## src/rtl/down_counter_timer.sv

```systemverilog
// down_counter_timer: loadable down-counting timer with a prescaled tick,
// one-shot or auto-reload operation, pause and stop.
// Optional macro DOWN_COUNTER_TIMER_IRQ_EN adds a sticky irq output with an
// irq_clear strobe.
module down_counter_timer #(
  parameter int unsigned WIDTH    = 8,
  parameter int unsigned PRESCALE = 1
) (
  input  logic             clk,
  input  logic             reset_n,
  input  logic             load,
  input  logic [WIDTH-1:0] load_value,
  input  logic             start,
  input  logic             pause,
  input  logic             stop,
  input  logic             auto_reload,
`ifdef DOWN_COUNTER_TIMER_IRQ_EN
  input  logic             irq_clear,
  output logic             irq,
`endif
  output logic [WIDTH-1:0] count,
  output logic             busy,
  output logic             tc_pulse
);

  localparam int unsigned     PW      = (PRESCALE > 1) ? $clog2(PRESCALE) : 1;
  localparam logic [PW-1:0]   PS_LAST = PW'(PRESCALE - 1);
  localparam logic [WIDTH-1:0] ONE    = WIDTH'(1);

  typedef enum logic [1:0] {
    IDLE  = 2'd0,
    RUN   = 2'd1,
    PAUSE = 2'd2,
    DONE  = 2'd3
  } state_t;

  state_t           state_q, state_d;
  logic [WIDTH-1:0] count_q, count_d;
  logic [WIDTH-1:0] reload_q, reload_d;
  logic [PW-1:0]    presc_q, presc_d;
  logic             tc_q, tc_d;
  logic [WIDTH-1:0] start_val;
  logic             active;
  logic             tick;

  // A same-cycle load feeds start directly, so load+start begins from load_value.
  assign start_val = load ? load_value : reload_q;
  // Leaving PAUSE counts as an active cycle, so a pause of N cycles
  // delays the countdown by exactly N cycles.
  assign active    = ((state_q == RUN) || (state_q == PAUSE)) && !pause;
  assign tick      = active && (presc_q == PS_LAST);

  always_comb begin
    state_d  = state_q;
    count_d  = count_q;
    reload_d = reload_q;
    presc_d  = presc_q;
    tc_d     = 1'b0;
    if (stop) begin
      state_d = IDLE;
      count_d = '0;
      presc_d = '0;
    end else begin
      if (load) begin
        reload_d = load_value;
        if (state_q == IDLE) begin
          count_d = load_value;
        end
      end
      unique case (state_q)
        IDLE, DONE: begin
          if (start && (start_val != '0)) begin
            count_d = start_val;
            presc_d = '0;
            state_d = RUN;
          end
        end
        RUN, PAUSE: begin
          if (pause) begin
            state_d = PAUSE;
          end else begin
            state_d = RUN;
            if (tick) begin
              presc_d = '0;
              if (count_q > ONE) begin
                count_d = count_q - ONE;
              end else if (count_q == ONE) begin
                tc_d = 1'b1;
                if (auto_reload && (reload_q != '0)) begin
                  count_d = reload_q;
                end else begin
                  count_d = '0;
                  state_d = DONE;
                end
              end
            end else begin
              presc_d = presc_q + 1'b1;
            end
          end
        end
        default: state_d = IDLE;
      endcase
    end
  end

  always_ff @(posedge clk or negedge reset_n) begin
    if (!reset_n) begin
      state_q  <= IDLE;
      count_q  <= '0;
      reload_q <= '0;
      presc_q  <= '0;
      tc_q     <= 1'b0;
    end else begin
      state_q  <= state_d;
      count_q  <= count_d;
      reload_q <= reload_d;
      presc_q  <= presc_d;
      tc_q     <= tc_d;
    end
  end

`ifdef DOWN_COUNTER_TIMER_IRQ_EN
  // Sticky interrupt: a terminal count outranks a coincident clear.
  always_ff @(posedge clk or negedge reset_n) begin
    if (!reset_n) begin
      irq <= 1'b0;
    end else if (tc_q) begin
      irq <= 1'b1;
    end else if (irq_clear) begin
      irq <= 1'b0;
    end
  end
`endif

  assign count    = count_q;
  assign tc_pulse = tc_q;
  assign busy     = (state_q == RUN) || (state_q == PAUSE);

endmodule

```

## config.mk

```make
export PLATFORM = asap7
export DESIGN_NAME = down_counter_timer
export DESIGN_NICKNAME = d
export VERILOG_FILES = /design/src/rtl/down_counter_timer.sv
export SDC_FILE = /design/constraint.sdc
export NUM_CORES = 1
export LEC_CHECK = 0
export ABC_AREA = 1
export CORE_ASPECT_RATIO = 0.7
export CORE_MARGIN = 1
export CORE_UTILIZATION = 45
export CORNER = TC
export CTS_BUF_LIST = BUFx16f_ASAP7_75t_R
export CTS_CLUSTER_SIZE = 20
export DETAILED_ROUTE_END_ITERATION = 7
export DONT_BUFFER_PORTS = 1
export GPL_TIMING_DRIVEN = 0
export PLACE_DENSITY_LB_ADDON = 0.05
export SLEW_MARGIN = 30
export SYNTH_ARGS = -nofsm -noshare
export SYNTH_HDL_FRONTEND = slang
export SYNTH_SLANG_ARGS = --single-unit
```

## constraint.sdc

```tcl
# times in ps, capacitances in fF
create_clock -name clk -period 290 [get_ports clk]
set_input_delay 14.5 -clock clk [delete_from_list [all_inputs] [get_ports clk]]
set_output_delay 14.5 -clock clk [all_outputs]
set_load 1 [all_outputs]
```

Yosys cells after proc, flatten, opt, wreduce, memory -nomap -nowiden. Cells that the tools add are included.

Register bits: 20.

Bitwise gates (word level): 1. Reduce and logical (&&, ||, !) cells: 12. Magnitude comparators: 1. Equality and inequality tests: 6. Muxes and demuxes: 30. Add/subtract/negate cells: 2.

Operators with widths (number): 2-to-1 mux 8 bit (10); one-hot mux 8 bit (2 select lines) (1); nonzero test 8 bit (2); 2-to-1 mux 2 bit (7); 2-to-1 mux 1 bit (10); equality test 8 x 1 -> 1 bit, second input constant (1); greater-than comparator 8 x 1 -> 1 bit, second input constant (1); subtractor 8 x 1 -> 8 bit, second input constant (1); != test 3 bit, second input constant (2); equality test 2 bit, second input constant (2); logical AND 1 bit (4); one-hot mux 2 bit (2 select lines) (1); OR reduction 2 bit (2); equality test 2 x 1 -> 1 bit, second input constant (1); logical NOT 2 bit (1); one-hot mux 1 bit (2 select lines) (1); AND reduction 2 bit (1); adder 1 bit, second input constant (1); logical NOT 1 bit (1); logical OR 1 bit (1); NOT 1 bit (1).

Logic depth before layout (Yosys ltp).
Word-level depth: 9. Depth in mapped cells: 11.

Worst setup path before layout. Ideal clock, no wire load.

Path kind: register to register. From: register state_q[1]. To: register count_q[6] (netlist: count[6]). Data arrival time: 250.5 ps. Slack: 14.2 ps. Buffers on the path: 2. Clock period less this slack: 275.8 ps. Cell stages (with the launch flop): 9. Path through: DFFASRHQNx1 > BUFx4f > XNOR2x2 > OR3x1 > BUFx6f > INVx5 > OA21x2 > OAI21x1 > OAI21x1.

Cells in the longest elaborated chain, start to end: 9. Elaborated cells between the ends (all ways): 18. Those cells by class: eq/ne (3); mux (9); reduce/logical (6).

Ends and longest elaborated chain: start, declared (line 37) `state_t state_q, state_d;`; start signal, assigned (line 114) `state_q <= state_d;`; logical NOT 2 bit (line 66, 70); 2-to-1 mux 8 bit (line 66) `if (state_q == IDLE) begin`; 2-to-1 mux 8 bit (line 64) `if (load) begin`; 2-to-1 mux 8 bit (line 87) `end else if (count_q == ONE) begin`; 2-to-1 mux 8 bit (line 85) `if (count_q > ONE) begin`; 2-to-1 mux 8 bit (line 83) `if (tick) begin`; 2-to-1 mux 8 bit (line 79) `if (pause) begin`; one-hot mux 8 bit (2 select lines) * (line 70) `unique case (state_q)`; 2-to-1 mux 8 bit * (line 59) `if (stop) begin`; via count_d[6] (line 38) `logic [WIDTH-1:0] count_q, count_d;`; end signal, assigned (line 115) `count_q <= count_d;`; end, declared (line 38).

The timed path passes the listed nets; every way through them passes the cells marked *. A chain may end at the register's enable or synchronous reset.

Worst setup path after layout.
From: register count_q[3] (netlist: count[3]). To: register count_q[5] (netlist: count[5]).

Cells in the longest elaborated chain, start to end: 7. Elaborated cells between the ends (all ways): 9. Those cells by class: add/sub (1); order compare (1); eq/ne (1); mux (6).

Ends and longest elaborated chain (line): parallel branches: the longest is 2 deep, another holds subtractor 8 x 1 -> 8 bit; 2-to-1 mux 8 bit * (85); 2-to-1 mux 8 bit * (83); 2-to-1 mux 8 bit * (79); one-hot mux 8 bit (2 select lines) * (70); 2-to-1 mux 8 bit * (59); via count_d[5] (38).

Mark *: on every way through the listed nets, which the timed path passes.

==> run_results.csv <==
group,metric,value,unit
critical_path,slowest_delay,74,ps
critical_path,r2r_end,"count[5]",
detailed_routing,drt_iter0_drc,36,
min_path,worstHoldStart,"load_value[6]",
placement,post-place-cells,304,
die,die-area,99.7,µm²
finish,nets,284,
cts,clock_sinks,20,
min_path,hold_class,"in -> reg",
placement,dp_hpwl,485,µm
detailed_routing,drc,0,
run_status,status,"complete, no violations",
critical_path,path_class,"reg -> reg",
detailed_routing,postRouteAntennaNets,0,
timing,hold_violations,0,
timing,worst_slew_margin_rel,0.710,
finish,drive_gt1_frac,0.231,
die,fp-row-count,24,
critical_path,cp.required,321,ps
power_and_ir_drop,power.leakage,21.9,nW
timing,slew_viol_final,0,
timing,post-route-period-util,0.939,
timing,whs,2.21,ps
cts,cts_buffers,3,
finish,final_common_cell,"NOR2x1",
detailed_routing,vias,2032,
global_route,grt_pass1_wl,976,µm
placement,gp_congestion,0.551,
die,start_util,0.465,
timing,setup_violations,0,
timing,fin_tns_setup,0,ps
cts,cts_buffer_depth,2,
critical_path,ff2ff_setup_slack,18,ps
cts,post_cts_resized,0,
detailed_routing,routed_via_density,6.43,
finish,utilization,0.529,
job,cap_violations,0,
timing,setup_slack,17.6,ps
critical_path,r2r-start,"count[3]",
cts,tritoncts,"built",
cts,htree_levels,1,
placement,post-place-ws,-8.88,ps
synthesis,ys_seq_area_frac,0.266,
timing,tightest_slew,92.9,ps
detailed_routing,first_pass_iters,2,
critical_path,endpoint_kind,"flip-flop",
critical_path,r2r_cells,8,
critical_path,start_kind,"flip-flop",
synthesis,async_reset_ff_frac,1.00,
placement,dpl_cell_area,30.7,µm²
timing,finalCriticalPeriod,272,ps
power_and_ir_drop,p_per_area,12700,nW/µm²
finish,instances_no_fill,316,
placement,portBuffers,0,
finish,final_area,32.4,µm²
timing,rsz0062_at_grt,"false",
finish,antennaDiodeCount,0,
global_route,grt-ovfl-total,0,
critical_path,worstSetupStartpoint,"count[3]",
finish,areaGrowthSynthToFinish,13.7,%
synthesis,synth_ff_type,"DFFASRHQNx1",
synthesis,syn_inst,237,
global_route,first_global_vias,1864,
synthesis,syn-cell-area,28.5,µm²
critical_path,path_cells,"NAND2x1 > NOR2x1 > NAND2x2 > NOR2x2 > NAND2x1 > NOR2x1 > OAI21x1 > OAI21x1",
synthesis,avgSynthCellArea,0.120,µm²
critical_path,path_max_fanout,7,
synthesis,synth-seq-cells,20,
die,io_pins,25,
cts,root_buffer,"BUFx16f",
min_path,whs_path_depth,4,
global_route,grt_max_degree,21,
detailed_routing,wl,609,µm
critical_path,slowest_stage,"DFFASRHQNx1",
die,core,61.2,µm²
cts,cts.clk_slew.worst_paths,10,ps
power_and_ir_drop,ir_drop,3.20,mV
synthesis,yosysUniqueCellTypes,28,
die,die-height,8.66,µm
min_path,hold_end,"count[6]",
global_route,grt.total_usage,0.0785,
synthesis,synth_warnings,1,
timing,fin_skew,1.46,ps
detailed_routing,post_drt_wl_per_cell,1.93,µm
critical_path,worstPathArrival,303,ps
finish,mostFrequentLayoutCells,"NOR2x1 (37), NAND2x1 (30), INVx1 (27)",
cts,insertion_delay,37,ps
timing,fmax,3670,MHz
die,die_x,11.5,µm
power_and_ir_drop,p_total,0.410,mW
-- cell type report --
type                            count  area (µm²)
Clock inverter                      1      0.0583
Clock buffer                        3       0.962
Tap cell                           48        1.40
Tie cell                           20       0.875
Inverter                           29        1.34
Multi-Input combinational cell    178        18.5
Fill cell                         371        28.8
Timing Repair Buffer                8       0.642
Buffer                              9        1.05
Sequential cell                    20        7.58
-- sequential cells by signal (all words and copies together), names as in the netlist --
signal,count
count,8
state_q,2
reload_q,8
tc_pulse,1
presc_q,1
-- worst max-delay path by stage --
stage / endpoint / slack, ps
2_1_floorplan: count[6] / 14
3_3_place_gp: count[5] / -9
3_5_place_dp: count[5] / -9
4_1_cts: count[6] / 0.2
5_1_grt: count[5] / 3
6_report: count[5] / 18
-- where the power goes --
| group | internal (mW) | total [mW] | switching (mW) | leakage (nW) |
|---|---|---|---|---|
| combinational | 0.0780 | 0.209 | 0.131 | 17.1 |
| clock | 0.0725 | 0.106 | 0.0336 | 1.59 |
| sequential | 0.0782 | 0.0952 | 0.0171 | 3.25 |
| total | 0.229 | 0.410 | 0.181 | 21.9 |
-- synth_stat cells, types with 4 or more instances --
master	n	area share
INVx1	27	0.041
NOR2x2	14	0.072
AND2x2	16	0.049
NOR2x1	37	0.11
AO21x1	13	0.040
AND3x1	4	0.012
AOI21x1	20	0.082
DFFASRHQNx1	20	0.27
BUFx2	4	0.010
OA21x2	5	0.018
NAND2x1	30	0.092
OAI21x1	26	0.11
-- layer usage --
metal / vias up / wire [µm] / GRT usage / share of wire
M4: 19 / 49 / 0.0235 / 0.080
M6: 0 / 0 / 0 / 0
M7: - / 0 / 0 / 0
M3: 91 / 287 / 0.146 / 0.47
M2: 1126 / 257 / 0.197 / 0.42
M5: 0 / 15 / 0.0147 / 0.025
M1: 796 / - / - / -
-- cells by family after synthesis --
group | synth area share
simple gates | 0.392
buf+inv | 0.0839
xor+xnor | 0.00563
flops | 0.266
compound gates | 0.251
other cells | 0.00153
-- timing repair --
item | in CTS | in global routing
pin swaps | 1 | 0
setup buffers | 2 | 2
setup endpoints to repair | 3 | 2
hold buffers | 4 | 0
hold endpoints to repair | 24 | 0
-- critical path, delay by kind of cell, from the launching register on --
kind	cells	cell delay, ps
AOI/OAI and AO/OA	2	32
and+or+nand+nor	6	157
DFF	1	74
Power figures use the tool's default switching activity.
